===== src/rtl/fiapp_run_ctrl_if.sv =====
// Host/DUT signal bundle for the fault-injection run controller.
// master = host plus DUT-output side, slave = the run controller.
interface fiapp_run_ctrl_if #(
    parameter int CNT_W = 65,
    parameter int LEN_W = 16,
    parameter int ERR_W = 8
);
    logic             start;
    logic             abort;
    logic [LEN_W-1:0] run_len;
    logic [7:0]       pattern;
    logic             dut_reset;
    logic             dut_enable;
    logic             dut_a;
    logic             dut_o1;
    logic             dut_o2;
    logic [CNT_W-1:0] dut_o4;
    logic             busy;
    logic             done;
    logic             pass;
    logic [ERR_W-1:0] err_cnt;
    logic [LEN_W-1:0] first_err_cyc;

    modport master (
        output start, abort, run_len, pattern, dut_o1, dut_o2, dut_o4,
        input  dut_reset, dut_enable, dut_a, busy, done, pass, err_cnt, first_err_cyc
    );

    modport slave (
        input  start, abort, run_len, pattern, dut_o1, dut_o2, dut_o4,
        output dut_reset, dut_enable, dut_a, busy, done, pass, err_cnt, first_err_cyc
    );
endinterface


===== src/rtl/fiapp_run_ctrl.sv =====
// Test-run sequencer: drives the fiapp datapath, checks it against shadow models.
// done arrives run_len+5 cycles after an accepted start; start while busy is dropped.
module fiapp_run_ctrl #(
    parameter int CNT_W = 65,
    parameter int LEN_W = 16,
    parameter int ERR_W = 8
) (
    input  logic           clk,
    input  logic           reset,
    fiapp_run_ctrl_if.slave bus
);

    typedef enum logic [2:0] {IDLE, ARM, RUN, DRAIN, CHECK, DONE} state_t;

    state_t           state;
    state_t           state_nxt;
    logic [LEN_W-1:0] len_q;
    logic [LEN_W-1:0] run_last;
    logic [LEN_W-1:0] rcnt;
    logic [LEN_W-1:0] cyc;
    logic [7:0]       pat_q;
    logic             drain_q;
    logic             rst_q;
    logic             en_q;
    logic             a_q;
    logic             sq1;
    logic             sq2;
    logic [CNT_W-1:0] scnt;
    logic [CNT_W-1:0] scnt_inc;
    logic [ERR_W-1:0] err_q;
    logic [ERR_W-1:0] err_nxt;
    logic [LEN_W-1:0] ferr_q;
    logic             pass_q;
    logic             chk_act;
    logic             cnt_bad;
    logic             mism;
    logic [2:0]       a_idx;

    always_ff @(posedge clk or posedge reset) begin
        if (reset) state <= IDLE;
        else       state <= state_nxt;
    end

    always_comb begin
        state_nxt = state;
        case (state)
            IDLE:    if (bus.start) state_nxt = ARM;
            ARM:     state_nxt = (len_q == '0) ? DRAIN : RUN;
            RUN:     if (rcnt == run_last) state_nxt = DRAIN;
            DRAIN:   if (drain_q) state_nxt = CHECK;
            CHECK:   state_nxt = DONE;
            DONE:    state_nxt = IDLE;
            default: state_nxt = IDLE;
        endcase
        if (bus.abort && state != IDLE) state_nxt = IDLE;
    end

    assign run_last = len_q - LEN_W'(1);
    assign chk_act  = (state == ARM) || (state == RUN) || (state == DRAIN) || (state == CHECK);
    assign cnt_bad  = (state == CHECK) && (bus.dut_o4 != scnt);
    assign mism     = chk_act && ((bus.dut_o1 != sq1) || (bus.dut_o2 != sq2) || cnt_bad);
    assign err_nxt  = (mism && err_q != '1) ? err_q + ERR_W'(1) : err_q;
    // Outputs are registered from the next state, so index the pattern for the coming RUN cycle.
    assign a_idx    = (state == RUN) ? rcnt[2:0] + 3'd1 : 3'd0;

    always_ff @(posedge clk or posedge reset) begin
        if (reset) begin
            len_q   <= '0;
            pat_q   <= '0;
            rcnt    <= '0;
            cyc     <= '0;
            drain_q <= 1'b0;
            rst_q   <= 1'b1;
            en_q    <= 1'b0;
            a_q     <= 1'b0;
            err_q   <= '0;
            ferr_q  <= '1;
            pass_q  <= 1'b0;
        end else begin
            rst_q   <= (state_nxt == IDLE);
            en_q    <= (state_nxt == RUN);
            a_q     <= (state_nxt == RUN) && pat_q[a_idx];
            drain_q <= (state == DRAIN) && !drain_q;
            if (state == RUN) rcnt <= rcnt + LEN_W'(1);
            if (state == IDLE && bus.start) begin
                len_q  <= bus.run_len;
                pat_q  <= bus.pattern;
                rcnt   <= '0;
                cyc    <= '0;
                err_q  <= '0;
                ferr_q <= '1;
            end else if (chk_act) begin
                if (cyc != '1) cyc <= cyc + LEN_W'(1);
                err_q <= err_nxt;
                if (mism && err_q == '0) ferr_q <= cyc;
            end
            if (state == CHECK && state_nxt == DONE) pass_q <= (err_nxt == '0);
        end
    end

    // Shadows follow the registered DUT controls, so they see exactly what the DUT sees.
    always_comb begin
        scnt_inc     = scnt + CNT_W'(1);
        scnt_inc[32] = 1'b1;
    end

    always_ff @(posedge clk or posedge reset) begin
        if (reset) begin
            sq1  <= 1'b0;
            sq2  <= 1'b0;
            scnt <= '0;
        end else if (rst_q) begin
            sq1  <= 1'b0;
            sq2  <= 1'b0;
            scnt <= '0;
        end else begin
            sq1  <= en_q ? a_q : sq1;
            sq2  <= sq1;
            scnt <= scnt_inc;
        end
    end

    assign bus.dut_reset     = rst_q;
    assign bus.dut_enable    = en_q;
    assign bus.dut_a         = a_q;
    assign bus.busy          = (state != IDLE);
    assign bus.done          = (state == DONE);
    assign bus.pass          = pass_q;
    assign bus.err_cnt       = err_q;
    assign bus.first_err_cyc = ferr_q;

endmodule

===== src/flat_wrapper.sv =====
// flat-port wrapper written by rule: the top's interface ports become plain ports
module fiapp_run_ctrl_flat 
#(
    parameter int CNT_W = 65,
    parameter int LEN_W = 16,
    parameter int ERR_W = 8
)
  (clk, reset, bus_start, bus_abort, bus_run_len, bus_pattern, bus_dut_o1, bus_dut_o2, bus_dut_o4, bus_dut_reset, bus_dut_enable, bus_dut_a, bus_busy, bus_done, bus_pass, bus_err_cnt, bus_first_err_cyc);
  fiapp_run_ctrl_if #(.CNT_W(CNT_W), .LEN_W(LEN_W), .ERR_W(ERR_W)) bus_i ();
  input  logic clk;
  input  logic reset;
  input wire logic [$bits(bus_i.start)-1:0] bus_start;
  input wire logic [$bits(bus_i.abort)-1:0] bus_abort;
  input wire logic [$bits(bus_i.run_len)-1:0] bus_run_len;
  input wire logic [$bits(bus_i.pattern)-1:0] bus_pattern;
  input wire logic [$bits(bus_i.dut_o1)-1:0] bus_dut_o1;
  input wire logic [$bits(bus_i.dut_o2)-1:0] bus_dut_o2;
  input wire logic [$bits(bus_i.dut_o4)-1:0] bus_dut_o4;
  output wire logic [$bits(bus_i.dut_reset)-1:0] bus_dut_reset;
  output wire logic [$bits(bus_i.dut_enable)-1:0] bus_dut_enable;
  output wire logic [$bits(bus_i.dut_a)-1:0] bus_dut_a;
  output wire logic [$bits(bus_i.busy)-1:0] bus_busy;
  output wire logic [$bits(bus_i.done)-1:0] bus_done;
  output wire logic [$bits(bus_i.pass)-1:0] bus_pass;
  output wire logic [$bits(bus_i.err_cnt)-1:0] bus_err_cnt;
  output wire logic [$bits(bus_i.first_err_cyc)-1:0] bus_first_err_cyc;
  assign bus_i.start = bus_start;
  assign bus_i.abort = bus_abort;
  assign bus_i.run_len = bus_run_len;
  assign bus_i.pattern = bus_pattern;
  assign bus_i.dut_o1 = bus_dut_o1;
  assign bus_i.dut_o2 = bus_dut_o2;
  assign bus_i.dut_o4 = bus_dut_o4;
  assign bus_dut_reset = bus_i.dut_reset;
  assign bus_dut_enable = bus_i.dut_enable;
  assign bus_dut_a = bus_i.dut_a;
  assign bus_busy = bus_i.busy;
  assign bus_done = bus_i.done;
  assign bus_pass = bus_i.pass;
  assign bus_err_cnt = bus_i.err_cnt;
  assign bus_first_err_cyc = bus_i.first_err_cyc;
  fiapp_run_ctrl #(.CNT_W(CNT_W), .LEN_W(LEN_W), .ERR_W(ERR_W)) u_core (.clk(clk), .reset(reset), .bus(bus_i));
endmodule

===== config.mk =====
export PLATFORM = asap7
export DESIGN_NAME = fiapp_run_ctrl_flat
export DESIGN_NICKNAME = d
export VERILOG_FILES = /design/src/rtl/fiapp_run_ctrl_if.sv /design/src/rtl/fiapp_run_ctrl.sv /design/src/flat_wrapper.sv
export SDC_FILE = /design/constraint.sdc
export NUM_CORES = 1
export LEC_CHECK = 0
export ABC_AREA = 1
export BUFFER_PORTS_ARGS = -buffer_cell BUFx2_ASAP7_75t_R
export CORE_MARGIN = 3
export CORE_UTILIZATION = 50
export CORNER = TC
export DETAILED_ROUTE_END_ITERATION = 12
export PLACE_DENSITY = 0.77
export REMOVE_ABC_BUFFERS = 1
export SYNTH_ARGS = -nofsm -noshare
export SYNTH_HDL_FRONTEND = slang
export SYNTH_SLANG_ARGS = --single-unit

===== constraint.sdc =====
# times in ps, capacitances in fF
create_clock -name clk -period 1150 [get_ports clk]
set_clock_uncertainty 15 [all_clocks]
set_input_delay 0 -clock clk [delete_from_list [all_inputs] [get_ports clk]]
set_output_delay 0 -clock clk [all_outputs]
set_load 2 [all_outputs]

==> reports/results.ini, run 1 <==
[timing]
setup_tns_ps=0
rsz0062_at_grt=no
whs_ps=2.56
relSlewSlack=0.198
setup_viol_count_final=0
worstMarginPinSlew_ps=257
fin_crit_sh=0.424
timing.final.crit_period_ps=488
drv_slew=0
max_freq_mhz=2050
hold_viol_final=0

[grt]
grt_pass1_vias=9841
gr-total-overflow=0
grt_pass1_wl_um=5020
grt_use_total=0.0730
grt_max_degree=111

[cells_and_area]
final_layout_size_suffix_gt1_frac=0.325
layout.cells.non_filler=1606
fin_nets=1566
seqCellArea_sq_um=58.8
multi_input_area_sq_um=75.2
n_fill_cell=1435
insertedDiodeCount=0
fin_util=0.633
syn2layout_area_growth_pct=22.7
final_area_sq_um=176

[logic_synthesis]
yosysSeqAreaShare=0.409
synth-compound-area-share=0.163
yosys_warnings=1
synth_xor_area_frac=0.0828
async_flop_share=1.00
ys_seq_elements=155
synth-main-ff-cell=DFFASRHQNx1
yosysTopAreaCell=DFFASRHQNx1
yosys-top-cells-count=DFFASRHQNx1, INVx1, NOR2x1
avgSynthCellArea_sq_um=0.135
synth_top_area_share=0.409
yosys.cell_count.top_type=DFFASRHQNx1
synth_comb_area_leader=simple AND/OR/NAND/NOR gates
syn-cell-area_sq_um=144
synthAdderAreaFrac=0
synth.distinct_cells=39
synth_area_leaders=DFFASRHQNx1, NOR2x1, XOR2x2, NAND2x1, AO21x1
syn-instance-count=1066
synthSimpleGateAreaFrac=0.278

[route]
viasPerCell=6.66
wl_per_cell_um=1.99
drtAntennaViolNets=0
drt-initial-drc-count=179
num_vias=10692
drc=0
drt-total-wl_um=3200
dr.pass1.iters=4

[setup_path]
crit_path_end_kind=register
crit_arrival_ps=538
critPathKind=reg -> reg
crit_fanout=48
worstPathRequired_ps=1200
cp-start-kind=register

[placed_design]
post-dp-hpwl_um=2430
place.gp.congestion=0.559
dpl_cell_area_sq_um=161
io_buffers=124
dp.cells=1438

[cts]
numCtsBuffers=17
clk_pin_slew_ps=17
cts_setup_buffers=0
clkSinkCount=155
clock_latency_ps=87
cts_buffer_depth=2
tritoncts=built
cts_root_buf=BUFx4
htreeDepth=4

[job]
cap_violations=0

[die]
top_level_ports=125
die_area_sq_um=527
initial_core_util=0.516
coreArea_sq_um=278
num_rows=61
die_w_um=22.9
dieHeight_um=22.9

[outcome]
outcome=finished, final reports clean

[power_and_ir_drop]
p_leak_uw=0.123
pwr_density_cell_nw_per_um2=3500
ir_drop_uv=1490

[worst_hold_path]
min_path_type=in -> reg

## layout by cell type (no fill, tap or decap), drive strengths merged, types with 13 or more instances in the layout
cell and instances:
TIEHI 155, DFFASRHQN 155, AND2 42, AND3 94
AOI21 25, AO21 104, NOR2 116, OAI21 28
XOR2 61, XNOR2 13, OA21 37, OR3 15
BUF 283, NAND2 110, INV 168
## layer usage
layer | GRT usage | routed length, um | part of all wire | vias up
M1 | - | - | - | 4113
M6 | 0 | 0 | 0 | 0
M5 | 0.0322 | 198 | 0.062 | 2
M3 | 0.135 | 1450 | 0.45 | 684
M2 | 0.162 | 1130 | 0.35 | 5758
M7 | 0 | 0 | 0 | -
M4 | 0.0307 | 417 | 0.13 | 135
## cell families (layout without fill, tap and decap cells)
| kind of cell | count (synthesis) | in the layout |
|---|---|---|
| other cells | 1 | 155 |
| compound gates | 225 | 225 |
| xor+xnor | 74 | 74 |
| simple gates | 422 | 422 |
| buf+inv | 189 | 453 |
| flops | 155 | 155 |
## state kept, by name, indices dropped and copies added, names as in the netlist
name	count
u_core.state	3
u_core.bus.err_cnt	8
u_core.bus.first_err_cyc	16
u_core.sq2	1
u_core.rcnt	16
u_core.pat_q	8
u_core.cyc	16
u_core.len_q	16
u_core.bus.dut_reset	1
u_core.bus.dut_enable	1
u_core.bus.dut_a	1
u_core.sq1	1
u_core.scnt	65
u_core.bus.pass	1
u_core.drain_q	1
## power breakdown
group          switching (uW)  leakage, uW  internal (uW)
clock network            69.4      0.00745           77.2
logic                     152       0.0916            133
registers                26.2       0.0236            158
total                     248        0.123            368
## area by class of cell
type | count | area share
tie cells | 155 | 0.0385
repair buffers | 263 | 0.109
multi-input cells | 721 | 0.427
flip-flops and latches | 155 | 0.333
clock buffers | 20 | 0.0224
clock inverters | 12 | 0.00943
well taps | 122 | 0.0202
inverters | 158 | 0.0399
## final timing paths
path / depth (start not counted) / slack (ps) / endpoint / startpoint
worst max-delay path: 6 / 662 / u_core.bus.first_err_cyc[7] / u_core.state[0]
worst min-delay path: 7 / 3 / u_core.pat_q[6] / bus_pattern[6]
worst max register to register: 6 / 662 / u_core.bus.first_err_cyc[7] / u_core.state[0]
worst min register to register: 1 / 40 / u_core.sq1 / u_core.bus.dut_a
max in group asynchronous: 7 / 976 / u_core.bus.first_err_cyc[4] / reset
min in group asynchronous: 7 / 10 / u_core.sq2 / reset
## per-stage QoR
| stage | worst slack [ps] | total power, uW |
|---|---|---|
| 2_1_floorplan | 453 | 403 |
| 3_3_place_gp | 677 | 447 |
| 3_5_place_dp | 667 | 450 |
| 4_1_cts | 667 | 618 |
| 5_1_grt | 636 | 640 |
| 6_report | 662 | 616 |
## worst max-delay path, stage by stage (launching register included)
cell and delay, ps:
DFFASRHQNx1 74, AND3x1 67, NAND2x1 27, INVx2 94, NOR2x1 126, AOI21x1 33, AO21x1 22
## what timing repair did
action                                 4_1_cts  5_1_grt
endpoints found under the hold margin       78       10
hold buffers                               134        2
setup endpoints to repair                    0        0
resized for setup                            0        0
No activity file was read; power rests on OpenSTA's default activity.
==> run 2, diff against run 1 <==
--- a/config.mk
+++ b/config.mk
@@ -5,13 +5,13 @@
 export SDC_FILE = /design/constraint.sdc
 export NUM_CORES = 1
 export LEC_CHECK = 0
-export ABC_AREA = 1
+export ABC_AREA = 0
 export BUFFER_PORTS_ARGS = -buffer_cell BUFx2_ASAP7_75t_R
 export CORE_MARGIN = 3
 export CORE_UTILIZATION = 50
 export CORNER = TC
 export DETAILED_ROUTE_END_ITERATION = 12
-export PLACE_DENSITY = 0.77
+export PLACE_DENSITY = 0.81
 export REMOVE_ABC_BUFFERS = 1
 export SYNTH_ARGS = -nofsm -noshare
 export SYNTH_HDL_FRONTEND = slang
==> constraint.sdc (replaced) <==
# times in ps, capacitances in fF
create_clock -name clk -period 440 [get_ports clk]
set_clock_uncertainty 15 [all_clocks]
set_input_delay 0 -clock clk [delete_from_list [all_inputs] [get_ports clk]]
set_output_delay 0 -clock clk [all_outputs]
set_load 2 [all_outputs]
==> run 2 against run 1 <==
The flow now finishes with violations (negative setup slack); sequential share of layout area grew 1.6 points; fmax up 10%; first-iteration DRC count increased by 83%; worst hold slack gained 1.3 ps; sequential power increased to 2.5 times the previous value; count of clock-buffer cells in the layout fell by 1; via count down 5.0%; die area shrank 6.7%; critical path depth rose by 2; final area fell by 4.6%; cell count down 9.2%; critical endpoint is now u_core.scnt[44]; largest cell class unchanged; largest power group unchanged.
==> reports/results.ini, run 2 <==
[grt]
grt_use_total=0.0763
gr-total-overflow=0
grt_pass1_vias=9447
grt_pass1_wl_um=4840
grt_max_degree=64

[power_and_ir_drop]
p_leak_uw=0.126
pwr_density_cell_nw_per_um2=8800
ir_drop_uv=5840
p_total_uw=1480

[route]
drtAntennaViolNets=0
num_vias=10158
dr.pass1.iters=4
wl_per_cell_um=2.15
drt-total-wl_um=3130
drc=0
viasPerCell=6.96
drt-initial-drc-count=327

[die]
initial_core_util=0.518
dieHeight_um=22.2
top_level_ports=125
coreArea_sq_um=252
die_area_sq_um=491
num_rows=58
die_w_um=22.2

[outcome]
failed_checks=negative setup slack
outcome=finished with violations

[setup_path]
crit_path_end_kind=register
reg2reg_slack_ps=-3
r2r-end=u_core.scnt[44]
cp-start-kind=register
reg2regPathDepth=8
crit_fanout=5
worstPathRequired_ps=490
critPathKind=reg -> reg
rr_startpoint=u_core.scnt[3]
crit_arrival_ps=493

[logic_synthesis]
synth.distinct_cells=35
syn-instance-count=871
ys_seq_elements=155
synth-main-ff-cell=DFFASRHQNx1
synth_area_leaders=DFFASRHQNx1, XNOR2x2, NAND2x1, AND3x1, XOR2x2
yosys_warnings=1
yosys-top-cells-count=DFFASRHQNx1, NAND2x1, AND3x1
syn-cell-area_sq_um=131
yosys.cell_count.top_type=DFFASRHQNx1
avgSynthCellArea_sq_um=0.150
yosysSeqAreaShare=0.450
yosysTopAreaCell=DFFASRHQNx1
async_flop_share=1.00
synth_top_area_share=0.450

[cts]
clock_latency_ps=86
clk_pin_slew_ps=20
cts_buffer_depth=2
clkSinkCount=155
numCtsBuffers=17
tritoncts=built
cts_root_buf=BUFx4
htreeDepth=4

[cells_and_area]
regMostFlops=u_core.scnt
fin_nets=1425
final_layout_size_suffix_gt1_frac=0.418
largest_reg_flops=65
layout_common_cells=BUFx2, DFFASRHQNx1, TIEHIx1, NAND2x1, AND3x1
n_fill_cell=1208
final_common_cell=BUFx2
final_area_sq_um=168
insertedDiodeCount=0
syn2layout_area_growth_pct=28.7

[worst_hold_path]
min_path_cells=7
min_to=u_core.len_q[10]
min_path_type=in -> reg
min_from=bus_run_len[10]

[job]
cap_violations=0

[placed_design]
place.gp.congestion=0.544
dp_slack_ps=-13.3
dpl_cell_area_sq_um=153
io_buffers=124
post-dp-hpwl_um=2290

[timing]
timing.final.crit_period_ps=443
worstMarginPinSlew_ps=199
drv_slew=0
whs_ps=3.84
timing.final.ws_setup_ps=-2.98
fin_crit_sh=1.01
relSlewSlack=0.379
hold_viol_final=0
max_freq_mhz=2260
setup_viol_count_final=2
rsz0062_at_grt=yes

## run 2: cell count changes after synthesis, sizes merged, moves of 33 or more
cell | before | now
XNOR2 | 13 | 62
OR4 | 2 | 41
AO21 | 104 | 48
NOR2 | 116 | 19
OR3 | 15 | 48
INV | 158 | 51
## run 2: area by class of cell
class                      instances  area (sq um)  share of cell area
clock buffer                      19          3.51              0.0209
clock inverter                    13          1.76              0.0105
inverter                          51          2.27              0.0135
multi-input combinational        629          67.0               0.398
sequential                       155          58.8               0.349
tap                              116          3.38              0.0201
tie                              155          6.78              0.0403
timing repair buffer             321          24.7               0.147
## run 2: report_power, final
group          leakage [uW]  internal [uW]  total [uW]  switching, uW
registers            0.0242            403         469           65.5
logic                0.0952            323         646            323
clock network       0.00686            181         364            183
## run 2: critical path, cell delays in order, from the launching register on
cell	delay, ps
DFFASRHQNx1	61
OR5x1	54
OR4x2	53
OR3x2	46
OR4x1	45
OR5x1	60
OR4x1	44
OAI21x1	14
AND3x2	28
## run 2: metrics by stage
stage	util	std cells	TNS, ps
after floorplan	-	990	-6429
after global placement	0.606	1291	-14.2
after detailed placement	0.606	1291	-27.6
after CTS	0.667	1458	-0.439
after global routing	0.667	1459	-23.0
final	0.667	1459	-3.18
## run 2: metal layers
layer  GRT usage  vias to the layer above  wire length (um)
M3         0.147                      691              1490
M2         0.164                     5528              1020
M5        0.0384                        2               233
M4        0.0251                      134               388
M6             0                        0                 0
M7             0                        -                 0
M1             -                     3803                 -
## run 2: what timing repair did
action                                  4_1_cts  5_1_grt
setup buffers                                 2        2
endpoints found under the setup margin        4        6
hold endpoints to repair                    156        0
hold buffers                                133        0
pin swaps                                     5        8
## run 2: cells by family (layout without fill, tap and decap cells)
logic type                after synthesis  after routing  synth area share
AOI/OAI and AO/OA                     156            156             0.132
xor gates and xnor gates               91             91             0.112
buffers and inverters                  86            404            0.0373
DFF                                   155            155             0.450
other                                   1            155          0.000335
and+or+nand+nor                       382            382             0.268
## run 2: how the worst max path moves through the flow
stage / startpoint / to / slack (ps) / depth (start not counted)
floorplan: reset / u_core.bus.dut_reset / -192 / 1
global placement: u_core.scnt[4] / u_core.scnt[44] / -8 / 8
detailed placement: u_core.scnt[4] / u_core.scnt[44] / -13 / 8
CTS: u_core.scnt[0] / u_core.scnt[44] / -0.4 / 8
global route: u_core.scnt[3] / u_core.scnt[44] / -11 / 8
finish: u_core.scnt[3] / u_core.scnt[44] / -3 / 8
